$ cat src/rtl/axil_pkg.sv
// Shared types for the AXI4-Lite register file: response codes, channel FSM
// states and the byte-lane merge used when committing a strobed write.
package axil_pkg;

  typedef enum logic [1:0] {
    RESP_OKAY   = 2'b00,
    RESP_EXOKAY = 2'b01,
    RESP_SLVERR = 2'b10,
    RESP_DECERR = 2'b11
  } resp_t;

  typedef enum logic {
    W_IDLE = 1'b0,
    W_RESP = 1'b1
  } wr_state_t;

  typedef enum logic {
    R_IDLE = 1'b0,
    R_RESP = 1'b1
  } rd_state_t;

  localparam int unsigned MAX_DATA_W = 64;

  // Sized for the widest bus; narrower callers zero-extend and keep the low slice.
  function automatic logic [MAX_DATA_W-1:0] apply_wstrb(
    input logic [MAX_DATA_W-1:0]   old_v,
    input logic [MAX_DATA_W-1:0]   new_v,
    input logic [MAX_DATA_W/8-1:0] strb
  );
    logic [MAX_DATA_W-1:0] res;
    res = old_v;
    for (int b = 0; b < MAX_DATA_W / 8; b++) begin
      if (strb[b]) begin
        res[b*8 +: 8] = new_v[b*8 +: 8];
      end else begin
        res[b*8 +: 8] = old_v[b*8 +: 8];
      end
    end
    return res;
  endfunction

endpackage

$ cat src/rtl/axil_wr_ctrl.sv
// Write-side control: AW/W hold registers, write response FSM and the commit
// strobe (index, data, strobes, OK/error) consumed by the register array.
module axil_wr_ctrl
  import axil_pkg::*;
#(
  parameter int unsigned         ADDR_W   = 32,
  parameter int unsigned         DATA_W   = 32,
  parameter int unsigned         NUM_REGS = 16,
  parameter logic [NUM_REGS-1:0] RO_MASK  = '0,
  parameter int unsigned         IDX_W    = $clog2(NUM_REGS)
) (
  input  logic                clk_i,
  input  logic                rst_i,
  input  logic                awvalid_i,
  output logic                awready_o,
  input  logic [ADDR_W-1:0]   awaddr_i,
  input  logic                wvalid_i,
  output logic                wready_o,
  input  logic [DATA_W-1:0]   wdata_i,
  input  logic [DATA_W/8-1:0] wstrb_i,
  output logic                bvalid_o,
  input  logic                bready_i,
  output logic [1:0]          bresp_o,
  output logic                commit_ok_o,
  output logic [IDX_W-1:0]    commit_idx_o,
  output logic [DATA_W-1:0]   commit_data_o,
  output logic [DATA_W/8-1:0] commit_strb_o
);

  localparam int unsigned LSB    = $clog2(DATA_W / 8);
  localparam int unsigned STRB_W = DATA_W / 8;

  wr_state_t           state_q;
  logic                aw_held_q, w_held_q, awready_q, wready_q, bvalid_q;
  logic [ADDR_W-1:0]   awaddr_q;
  logic [DATA_W-1:0]   wdata_q;
  logic [STRB_W-1:0]   wstrb_q;
  resp_t               bresp_q;

  logic                aw_hs_s, w_hs_s, commit_s, in_range_s, ok_s;
  logic [ADDR_W-1:0]   addr_s, word_s;
  logic [DATA_W-1:0]   data_s;
  logic [STRB_W-1:0]   strb_s;
  logic [IDX_W-1:0]    idx_s;

  // Held values take priority over the live bus so either arrival order works.
  always_comb begin
    aw_hs_s    = awvalid_i && awready_q;
    w_hs_s     = wvalid_i && wready_q;
    addr_s     = aw_held_q ? awaddr_q : awaddr_i;
    data_s     = w_held_q ? wdata_q : wdata_i;
    strb_s     = w_held_q ? wstrb_q : wstrb_i;
    word_s     = addr_s >> LSB;
    idx_s      = word_s[IDX_W-1:0];
    in_range_s = (word_s < ADDR_W'(NUM_REGS));
    ok_s       = in_range_s && !RO_MASK[idx_s];
    commit_s   = (state_q == W_IDLE) && (aw_held_q || aw_hs_s) && (w_held_q || w_hs_s);
  end

  // Write FSM with hold registers; READY flags are registered and rise one cycle after reset.
  always_ff @(posedge clk_i or posedge rst_i) begin
    if (rst_i) begin
      state_q   <= W_IDLE;
      aw_held_q <= 1'b0;
      w_held_q  <= 1'b0;
      awaddr_q  <= '0;
      wdata_q   <= '0;
      wstrb_q   <= '0;
      awready_q <= 1'b0;
      wready_q  <= 1'b0;
      bvalid_q  <= 1'b0;
      bresp_q   <= RESP_OKAY;
    end else begin
      case (state_q)
        W_IDLE: begin
          if (commit_s) begin
            state_q   <= W_RESP;
            aw_held_q <= 1'b0;
            w_held_q  <= 1'b0;
            awready_q <= 1'b0;
            wready_q  <= 1'b0;
            bvalid_q  <= 1'b1;
            bresp_q   <= ok_s ? RESP_OKAY : RESP_SLVERR;
          end else begin
            if (aw_hs_s) begin
              aw_held_q <= 1'b1;
              awaddr_q  <= awaddr_i;
            end
            if (w_hs_s) begin
              w_held_q <= 1'b1;
              wdata_q  <= wdata_i;
              wstrb_q  <= wstrb_i;
            end
            awready_q <= !(aw_held_q || aw_hs_s);
            wready_q  <= !(w_held_q || w_hs_s);
          end
        end
        W_RESP: begin
          if (bready_i) begin
            state_q   <= W_IDLE;
            bvalid_q  <= 1'b0;
            awready_q <= 1'b1;
            wready_q  <= 1'b1;
          end
        end
        default: begin
          state_q   <= W_IDLE;
          bvalid_q  <= 1'b0;
          awready_q <= 1'b0;
          wready_q  <= 1'b0;
        end
      endcase
    end
  end

  assign awready_o     = awready_q;
  assign wready_o      = wready_q;
  assign bvalid_o      = bvalid_q;
  assign bresp_o       = bresp_q;
  assign commit_ok_o   = commit_s && ok_s;
  assign commit_idx_o  = idx_s;
  assign commit_data_o = data_s;
  assign commit_strb_o = strb_s;

endmodule

$ cat src/rtl/axil_slave_regfile.sv
// AXI4-Lite CSR endpoint: NUM_REGS x DATA_W register array with read-only
// slots sourced from hardware, strobed writes and SLVERR on bad accesses.
module axil_slave_regfile
  import axil_pkg::*;
#(
  parameter int unsigned         ADDR_W   = 32,
  parameter int unsigned         DATA_W   = 32,
  parameter int unsigned         NUM_REGS = 16,
  parameter logic [NUM_REGS-1:0] RO_MASK  = '0
) (
  input  logic                         ACLK,
  input  logic                         ARESET,
  input  logic                         AWVALID,
  output logic                         AWREADY,
  input  logic [ADDR_W-1:0]            AWADDR,
  input  logic [2:0]                   AWPROT,
  input  logic                         WVALID,
  output logic                         WREADY,
  input  logic [DATA_W-1:0]            WDATA,
  input  logic [DATA_W/8-1:0]          WSTRB,
  output logic                         BVALID,
  input  logic                         BREADY,
  output logic [1:0]                   BRESP,
  input  logic                         ARVALID,
  output logic                         ARREADY,
  input  logic [ADDR_W-1:0]            ARADDR,
  input  logic [2:0]                   ARPROT,
  output logic                         RVALID,
  input  logic                         RREADY,
  output logic [DATA_W-1:0]            RDATA,
  output logic [1:0]                   RRESP,
  output logic [NUM_REGS*DATA_W-1:0]   regs_o,
  input  logic [NUM_REGS*DATA_W-1:0]   hw_rd_data_i,
  output logic [NUM_REGS-1:0]          wr_pulse_o
);

  localparam int unsigned LSB    = $clog2(DATA_W / 8);
  localparam int unsigned IDX_W  = $clog2(NUM_REGS);
  localparam int unsigned STRB_W = DATA_W / 8;

  if (!(DATA_W == 32 || DATA_W == 64)) begin : g_bad_data_w
    $error("axil_slave_regfile: DATA_W must be 32 or 64");
  end
  if (NUM_REGS < 2) begin : g_bad_num_regs
    $error("axil_slave_regfile: NUM_REGS must be at least 2");
  end

  logic [DATA_W-1:0]     regs_q [NUM_REGS];
  logic [DATA_W-1:0]     hw_s   [NUM_REGS];
  logic [NUM_REGS-1:0]   wr_pulse_q;
  logic                  commit_ok_s;
  logic [IDX_W-1:0]      commit_idx_s;
  logic [DATA_W-1:0]     commit_data_s;
  logic [STRB_W-1:0]     commit_strb_s;
  logic [MAX_DATA_W-1:0] merged_full_s;

  rd_state_t             rd_state_q;
  logic                  arready_q, rvalid_q;
  logic [DATA_W-1:0]     rdata_q;
  resp_t                 rresp_q;
  logic                  ar_hs_s, ar_in_range_s;
  logic [ADDR_W-1:0]     ar_word_s;
  logic [IDX_W-1:0]      ar_idx_s;
  logic [DATA_W-1:0]     rd_val_s;

  for (genvar i = 0; i < NUM_REGS; i++) begin : g_flat
    assign regs_o[i*DATA_W +: DATA_W] = regs_q[i];
    assign hw_s[i]                    = hw_rd_data_i[i*DATA_W +: DATA_W];
  end

  axil_wr_ctrl #(
    .ADDR_W   (ADDR_W),
    .DATA_W   (DATA_W),
    .NUM_REGS (NUM_REGS),
    .RO_MASK  (RO_MASK),
    .IDX_W    (IDX_W)
  ) u_wr_ctrl (
    .clk_i         (ACLK),
    .rst_i         (ARESET),
    .awvalid_i     (AWVALID),
    .awready_o     (AWREADY),
    .awaddr_i      (AWADDR),
    .wvalid_i      (WVALID),
    .wready_o      (WREADY),
    .wdata_i       (WDATA),
    .wstrb_i       (WSTRB),
    .bvalid_o      (BVALID),
    .bready_i      (BREADY),
    .bresp_o       (BRESP),
    .commit_ok_o   (commit_ok_s),
    .commit_idx_o  (commit_idx_s),
    .commit_data_o (commit_data_s),
    .commit_strb_o (commit_strb_s)
  );

  assign merged_full_s = apply_wstrb(MAX_DATA_W'(regs_q[commit_idx_s]),
                                     MAX_DATA_W'(commit_data_s),
                                     (MAX_DATA_W/8)'(commit_strb_s));

  // Register array update and the one-cycle commit pulse.
  always_ff @(posedge ACLK or posedge ARESET) begin
    if (ARESET) begin
      for (int i = 0; i < NUM_REGS; i++) begin
        regs_q[i] <= '0;
      end
      wr_pulse_q <= '0;
    end else begin
      wr_pulse_q <= '0;
      if (commit_ok_s) begin
        regs_q[commit_idx_s] <= merged_full_s[DATA_W-1:0];
        if (|commit_strb_s) begin
          wr_pulse_q[commit_idx_s] <= 1'b1;
        end
      end
    end
  end

  // Read decode samples the array before this edge's write lands, so a same-edge read sees old data.
  always_comb begin
    ar_hs_s       = ARVALID && arready_q;
    ar_word_s     = ARADDR >> LSB;
    ar_idx_s      = ar_word_s[IDX_W-1:0];
    ar_in_range_s = (ar_word_s < ADDR_W'(NUM_REGS));
    if (RO_MASK[ar_idx_s]) begin
      rd_val_s = hw_s[ar_idx_s];
    end else begin
      rd_val_s = regs_q[ar_idx_s];
    end
  end

  // Read FSM: response registered on the AR handshake edge and held until RREADY.
  always_ff @(posedge ACLK or posedge ARESET) begin
    if (ARESET) begin
      rd_state_q <= R_IDLE;
      arready_q  <= 1'b0;
      rvalid_q   <= 1'b0;
      rdata_q    <= '0;
      rresp_q    <= RESP_OKAY;
    end else begin
      case (rd_state_q)
        R_IDLE: begin
          if (ar_hs_s) begin
            rd_state_q <= R_RESP;
            arready_q  <= 1'b0;
            rvalid_q   <= 1'b1;
            rdata_q    <= ar_in_range_s ? rd_val_s : '0;
            rresp_q    <= ar_in_range_s ? RESP_OKAY : RESP_SLVERR;
          end else begin
            arready_q <= 1'b1;
          end
        end
        R_RESP: begin
          if (RREADY) begin
            rd_state_q <= R_IDLE;
            rvalid_q   <= 1'b0;
            arready_q  <= 1'b1;
          end
        end
        default: begin
          rd_state_q <= R_IDLE;
          arready_q  <= 1'b0;
          rvalid_q   <= 1'b0;
        end
      endcase
    end
  end

  assign ARREADY    = arready_q;
  assign RVALID     = rvalid_q;
  assign RDATA      = rdata_q;
  assign RRESP      = rresp_q;
  assign wr_pulse_o = wr_pulse_q;

  logic unused_s;
  assign unused_s = ^{AWPROT, ARPROT, merged_full_s};

endmodule

$ cat config.mk
export PLATFORM = asap7
export DESIGN_NAME = axil_slave_regfile
export DESIGN_NICKNAME = d
export VERILOG_FILES = /design/src/rtl/axil_pkg.sv /design/src/rtl/axil_wr_ctrl.sv /design/src/rtl/axil_slave_regfile.sv
export SDC_FILE = /design/constraint.sdc
export NUM_CORES = 1
export LEC_CHECK = 0
export BUFFER_PORTS_ARGS = -buffer_cell BUFx2_ASAP7_75t_R
export CAP_MARGIN = 30
export CORE_MARGIN = 1
export CORE_UTILIZATION = 31
export CORNER = WC
export CTS_BUF_LIST = BUFx8_ASAP7_75t_R BUFx16f_ASAP7_75t_R
export CTS_CLUSTER_SIZE = 8
export DETAILED_ROUTE_END_ITERATION = 10
export SLEW_MARGIN = 10
export SYNTH_ARGS = -nofsm -noshare
export SYNTH_HDL_FRONTEND = slang
export SYNTH_SLANG_ARGS = --single-unit
$ cat constraint.sdc
# times in ps, capacitances in fF
create_clock -name ACLK -period 3270 [get_ports ACLK]
set_input_delay 327 -clock ACLK [delete_from_list [all_inputs] [get_ports ACLK]]
set_output_delay 327 -clock ACLK [all_outputs]
set_load 2 [all_outputs]
==> results of run 1 <==
==> flip-flops by register name, summed over array words and instances (netlist names) <==
| signal | flops |
|---|---|
| u_wr_ctrl.bresp_o | 1 |
| u_wr_ctrl.wstrb_q | 4 |
| u_wr_ctrl.wready_o | 1 |
| rd_state_q | 1 |
| u_wr_ctrl.bvalid_o | 1 |
| ARREADY | 1 |
| RRESP | 1 |
| RVALID | 1 |
| u_wr_ctrl.wdata_q | 32 |
| regs_o | 512 |
| u_wr_ctrl.w_held_q | 1 |
| u_wr_ctrl.aw_held_q | 1 |
| u_wr_ctrl.awaddr_q | 30 |
| u_wr_ctrl.awready_o | 1 |
| RDATA | 32 |
| wr_pulse_o | 16 |
| u_wr_ctrl.state_q | 1 |
==> power by group through the flow <==
| stage | Combinational [mW] | Clock (mW) | Sequential (mW) |
|---|---|---|---|
| floorplan | 0.227 | 0 | 0.187 |
| global placement | 0.279 | 0 | 0.183 |
| detailed placement | 0.280 | 0 | 0.183 |
| CTS | 0.281 | 0.238 | 0.181 |
| global route | 0.294 | 0.246 | 0.182 |
| finish | 0.286 | 0.238 | 0.181 |
==> worst max path at each step <==
stage | from | slack [ps] | depth (start not counted) | to
after floorplan | ARESET | 1386 | 1 | ARREADY$_DFFE_PP0P_
after global placement | AWADDR[2] | 2064 | 9 | regs_o[349]$_DFFE_PP0P_
after detailed placement | AWADDR[2] | 2062 | 10 | regs_o[381]$_DFFE_PP0P_
after CTS | u_wr_ctrl.aw_held_q$_DFFE_PP0P_ | 2181 | 11 | regs_o[227]$_DFFE_PP0P_
after global routing | u_wr_ctrl.aw_held_q$_DFFE_PP0P_ | 2127 | 11 | regs_o[231]$_DFFE_PP0P_
final | u_wr_ctrl.aw_held_q$_DFFE_PP0P_ | 2147 | 11 | regs_o[231]$_DFFE_PP0P_
==> per-stage QoR <==
| stage | worst slack, ps | utilization [%] | instances | hold WS [ps] | cell area, µm² |
|---|---|---|---|---|---|
| finish | 2147 | 35.91 | 6013 | 84.62 | 681.9 |
| detailed placement | 2062 | 34.20 | 5913 | 84.80 | 649.5 |
| global placement | 2064 | 34.20 | 5913 | 84.18 | 649.5 |
| floorplan | 1386 | - | 5171 | 79.75 | 621.1 |
| CTS | 2181 | 35.86 | 6010 | 84.86 | 681.0 |
| global route | 2127 | 35.91 | 6013 | 88.29 | 681.9 |
==> final cells by class <==
cell class / instances / area, µm²
Sequential cell: 637 / 241.5
Multi-Input combinational cell: 2819 / 281.2
Tie cell: 639 / 27.95
Tap cell: 403 / 11.75
Inverter: 621 / 27.47
Timing Repair Buffer: 797 / 60.67
Clock inverter: 8 / 2.887
Clock buffer: 89 / 28.55
Fill cell: 9368 / 1217
==> per-layer routing <==
layer | GRT usage, % | vias up | wire length [µm]
M2 | 33.55 | 29340 | 9282
M3 | 22.09 | 5430 | 9710
M6 | 0.1426 | 0 | 40
M7 | 0 | - | 0
M5 | 3.031 | 16 | 825
M1 | - | 16530 | -
M4 | 11.04 | 596 | 5443
==> kinds of logic after synthesis <==
family	synth area share, %
AO/OA/AOI/OAI	28.35
flip-flops	40.71
other	0.01475
buffers and inverters	11.88
AND/OR/NAND/NOR	19.05
==> worst max-delay path, stage by stage, from the launching register on <==
cell         delay (ps)
DFFASRHQNx1          87
BUFx5                75
INVx4               101
AOI21x1              79
OR3x1                58
BUFx2                63
AOI221x1             49
BUFx2               101
AND4x1              161
BUFx2               148
OR2x2                75
OAI21x1              17
==> synth_stat cells (3+ instances only) <==
library cell and count:
BUFx4f 30, DFFASRHQNx1 637, NAND2x1 350, AO21x1 486, AOI22x1 3, AND3x1 6
OR5x1 4, AOI221x1 9, OR4x1 53, OA21x2 179, OAI21x1 484, OR2x2 483
AOI21x1 17, NOR2x1 98, OA222x2 28, OR3x1 57, BUFx3 92, AO32x1 62
INVx2 4, AND2x2 89, OA211x2 276, AND4x1 114, INVx1 616, NAND3x1 3
BUFx2 280, AO22x1 9, BUFx12f 30, BUFx6f 23, AO222x2 4
==> cells in the final DEF (no fill, tap or decap), drive strengths merged, types with 17 or more instances in the layout <==
cell | netlist | final
OA211 | 276 | 276
AO32 | 62 | 62
BUF | 455 | 886
NAND2 | 352 | 352
TIEHI | 1 | 637
OAI21 | 484 | 484
AND4 | 114 | 114
AND2 | 89 | 89
DFFASRHQN | 637 | 637
INV | 621 | 624
NOR2 | 98 | 98
OR2 | 483 | 483
OA222 | 28 | 28
AO21 | 486 | 486
OR3 | 57 | 57
OA21 | 179 | 179
AOI21 | 17 | 17
OR4 | 53 | 53
==> reports/qor.csv, run 1 <==
stage,metric,value,unit
sta,RSZ-0062 raised after global routing,no,
logic_synthesis,Synth Flop Type,DFFASRHQNx1,
sta,Rel. slew slack,9.940,%
logic_synthesis,Yosys cell types,35,
global_routing,largest net degree at the start of global routing,83,
hold_path,Hold Crit Endpoint,u_wr_ctrl.bresp_o[1]$_DFFE_PP0P_,
logic_synthesis,largest cells by area after synthesis,"DFFASRHQNx1 41%, OAI21x1 9.5%, AO21x1 7.2%",
logic_synthesis,Ys Warns,1,
sta,Setup TNS,0,ps
power_and_ir_drop,register share of total power,25.7,%
setup_path,Setup CP Type,flop to flop,
sta,final hold violations,0,
sta,Achievable Freq,0.8907,GHz
sta,post-route clock skew,19.29,ps
sta,fin crit period,1123,ps
power_and_ir_drop,Combinational Power Share,40.6,%
drt,via total after detailed routing,51910,
hold_path,Hold Crit Depth,1,
hold_path,origin of the worst min-delay path,u_wr_ctrl.bresp_o[1]$_DFFE_PP0P_,
power_and_ir_drop,P per Cell Area,1033,mW/mm²
drt,drt first-iter violations,1238,
floorplan,die footprint,0.002092,mm²
floorplan,initial core utilization,31.24,%
global_routing,gr ovfl total,0,
drt,DR WL/cell,4.208,µm
final_layout,Layout area overhead,14.96,%
placement,GP Congestion,0.6018,
flow_run,number of max-cap violations,0,
status,status,"finished, final reports clean",
clocking,Longest Clk Path Bufs,3,
floorplan,FP Rows,161,
clocking,CTS Buf Count,89,
placement,IO buf count,669,
setup_path,CP max FO,31,
drt,drt drc,0,
logic_synthesis,sequential area share after synthesis,40.71,%
sta,Final period util,34.34,%
drt,antenna-violating nets left,0,
global_routing,GRT Util Overall,13.91,%
logic_synthesis,synthesized flop and latch total,637,
logic_synthesis,Syn Inst Count,4534,
power_and_ir_drop,sw frac,39.17,%
sta,worst-margin pin slew,288.2,ps
power_and_ir_drop,Tot Pwr,704.6,µW
logic_synthesis,Mapped Area,593.2,µm²
power_and_ir_drop,P_int,420.7,µW
global_routing,vias in the first global route,41690,
setup_path,reg2reg start,u_wr_ctrl.aw_held_q$_DFFE_PP0P_,
sta,fin. max-slew vios,0,
final_layout,fraction of layout cells with a size suffix above 1,35.06,%
clocking,post-CTS setup buffer count,0,
setup_path,Reg2Reg Capture Point,regs_o[231]$_DFFE_PP0P_,
clocking,CTS tree,done,
logic_synthesis,async set-reset flop share out of synthesis,100.0,%
clocking,clock sinks,637,
final_layout,fin nets,6229,
power_and_ir_drop,Pleak,7876,nW
setup_path,"Data arrival, critical path",1228,ps
floorplan,Core ar.,0.001899,mm²
setup_path,R2R Setup Slk,2147,ps
drt,DR vias/cell,8.633,
drt,final WL,25300,µm
power_and_ir_drop,Psw,276.0,µW
drt,1st-pass router iterations,6,
floorplan,Die X-Extent,45.74,µm
logic_synthesis,top cell type's share of synthesized area,40.71,%
floorplan,DIE HEIGHT,45.74,µm
setup_path,CP Capture Type,flop,
final_layout,Inserted Diodes,0,
sta,setup violators final,0,
power_and_ir_drop,clock power share,33.7,%
global_routing,first-pass GRT wire length,33430,µm
setup_path,"Req. time, crit path",3375,ps
clocking,clock-pin slew on the worst setup and hold paths,15,ps
clocking,Worst-Skew Late Latency,135,ps
power_and_ir_drop,Max rail drop VDD,0.6931,mV
floorplan,# IOs,1194,
setup_path,worst r2r path cells,11,
logic_synthesis,leading area contributor after synthesis,DFFASRHQNx1,
setup_path,Worst Setup Start Kind,flop,
hold_path,worst hold path type,flop to flop,
clocking,cts repair resizes,0,
clocking,CTS Root Cell,BUFx16f,
clocking,CTS H-tree depth,3,
clocking,Post-CTS Hold Buffers,0,
placement,post-DP HPWL,17960,µm
logic_synthesis,Synth Area per Inst,0.1308,µm²
Power figures use the tool's default switching activity.
==> inputs of run 2 (changes only) <==
==> constraint.sdc (replaced) <==
# times in ps, capacitances in fF
create_clock -name ACLK -period 970 [get_ports ACLK]
set_input_delay 97 -clock ACLK [delete_from_list [all_inputs] [get_ports ACLK]]
set_output_delay 97 -clock ACLK [all_outputs]
set_load 2 [all_outputs]
==> reports/qor.csv, run 2 (synthesis results as in run 1) <==
stage,metric,value,unit
setup_path,WP buf/inv,1,
sta,worst-margin pin slew,283.3,ps
clocking,CTS Root Cell,BUFx16f,
floorplan,die footprint,0.002092,mm²
sta,RSZ-0062 raised after global routing,no,
sta,Rel. slew slack,11.45,%
placement,GP Congestion,0.5996,
setup_path,slowest cell on the critical path,DFFASRHQNx1,
placement,post-DP HPWL,18070,µm
hold_path,worst hold path type,primary input to flop,
sta,worst setup margin,125.1,ps
global_routing,GR Util M3,22.64,%
sta,final hold violations,0,
floorplan,# IOs,1194,
global_routing,vias in the first global route,42370,
sta,fin. max-slew vios,0,
sta,setup violators final,0,
setup_path,"Req. time, crit path",1054,ps
sta,fin crit period,844.9,ps
sta,Setup TNS,0,ps
clocking,clock sinks,637,
floorplan,Die X-Extent,45.74,µm
power_and_ir_drop,Pleak,8052,nW
sta,post-route clock skew,20.95,ps
floorplan,initial core utilization,31.24,%
clocking,CTS Buf Count,89,
floorplan,DIE HEIGHT,45.74,µm
global_routing,GRT Util Overall,13.95,%
global_routing,M4 Use GR,10.54,%
placement,IO buf count,669,
final_layout,fraction of layout cells with a size suffix above 1,36.09,%
drt,DR WL/cell,4.157,µm
setup_path,CP Capture Type,flop,
final_layout,most frequent cells in the layout,"786 x BUFx2, 637 x DFFASRHQNx1, 637 x TIEHIx1",
setup_path,CP max FO,15,
placement,Placement Setup Slack,142.3,ps
final_layout,Layout area overhead,16.45,%
power_and_ir_drop,Max rail drop VDD,2.812,mV
setup_path,Worst Setup Start Kind,flop,
power_and_ir_drop,P per Cell Area,3445,mW/mm²
setup_path,"delay-heaviest family, CP",compound AO/OA/AOI/OAI gates,
final_layout,Inserted Diodes,0,
final_layout,max reg flops,512,
sta,Final period util,87.10,%
drt,drt first-iter violations,1210,
global_routing,gr ovfl total,0,
global_routing,largest net degree at the start of global routing,87,
drt,1st-pass router iterations,4,
clocking,post-CTS setup buffer count,0,
global_routing,routing usage on M2,34.35,%
status,status,"finished, final reports clean",
drt,DR vias/cell,8.597,
final_layout,fin nets,6320,
setup_path,largest stage delay on the critical path,165,ps
final_layout,"commonest non-fill, non-tap cell in the layout",BUFx2,
global_routing,first-pass GRT wire length,33540,µm
floorplan,FP Rows,161,
setup_path,"Data arrival, critical path",929,ps
clocking,CTS tree,done,
setup_path,CP Cell Sequence,NAND2x1 -> OR2x2 -> NAND2x1 -> AOI221x1 -> OA222x2 -> AO21x1 -> BUFx3 -> OAI21x1,
clocking,Worst-Skew Late Latency,135,ps
setup_path,Setup CP Type,flop to flop,
global_routing,busiest grt layer,M2,
drt,drt drc,0,
clocking,Longest Clk Path Bufs,3,
setup_path,"most used cell, CP",NAND2x1,
drt,via total after detailed routing,52490,
sta,Achievable Freq,1.184,GHz
floorplan,Core ar.,0.001899,mm²
clocking,CTS H-tree depth,3,
flow_run,number of max-cap violations,0,
clocking,clock-pin slew on the worst setup and hold paths,14,ps
drt,final WL,25380,µm
drt,antenna-violating nets left,0,
==> run 2: cell count changes in the layout (fill, tap and decap cells not counted), moves of 2 or more <==
cell,before,now
INVx8,2,0
BUFx6f,5,24
BUFx16f,92,90
BUFx3,16,56
BUFx5,25,19
BUFx2,746,786
==> run 2: per-stage QoR <==
stage	hold slack, ps	area, µm²	util (%)	power (mW)	instances
after detailed placement	86.88	653.4	34.41	1.556	5942
after CTS	4.026	690.4	36.36	2.361	6104
after floorplan	79.75	621.1	-	1.370	5171
final	21.17	690.7	36.37	2.379	6105
after global routing	9.108	690.7	36.37	2.436	6105
after global placement	84.39	653.4	34.41	1.552	5942
==> run 2: power by group <==
part | internal, mW | switching, mW
sequential | 0.577 | 0.0276
clock | 0.503 | 0.302
combinational | 0.357 | 0.604
==> run 2: what timing repair did <==
item | 4_1_cts | 5_1_grt
endpoints found under the setup margin | 0 | 0
hold buffers | 64 | 0
hold endpoints to repair | 105 | 0
resized for setup | 0 | 0
==> run 2: area by class of cell <==
type	count	area [µm²]
clock inverters	8	3.572
fillers	9314	1208
tie cells	639	27.95
multi-input cells	2819	281.2
flip-flops and latches	637	241.5
inverters	621	27.57
well taps	403	11.75
repair buffers	888	68.51
clock buffers	90	28.72
==> run 2: worst register-to-register path: cells and delay by family (launching register included) <==
family                 cells  stage delay (ps)
buffers and inverters      1               60
AND/OR/NAND/NOR            3              265
AO/OA/AOI/OAI              4              311
flip-flops                 1              165
==> run 2: layer usage <==
metal	part of all wire [%]	wire length, µm
M6	0.051	13
M5	2.6	650
M2	37	9464
M3	39	9916
M4	21	5332
M7	0	0
==> run 2: worst paths after layout <==
check                                                       start                          endpoint  slack [ps]  cells after the start
worst min register to register   u_wr_ctrl.bresp_o[1]$_DFFE_PP0P_  u_wr_ctrl.bresp_o[1]$_DFFE_PP0P_          85                      1
worst min-delay path                                     WSTRB[3]  u_wr_ctrl.wstrb_q[3]$_DFFE_PP0P_          21                      2
worst max register to register  u_wr_ctrl.awaddr_q[3]$_DFFE_PP0P_           regs_o[463]$_DFFE_PP0P_         125                      8
worst max-delay path            u_wr_ctrl.awaddr_q[3]$_DFFE_PP0P_           regs_o[463]$_DFFE_PP0P_         125                      8
min in group asynchronous                                  ARESET           regs_o[214]$_DFFE_PP0P_          22                      3
max in group asynchronous                                  ARESET           regs_o[304]$_DFFE_PP0P_         575                      5
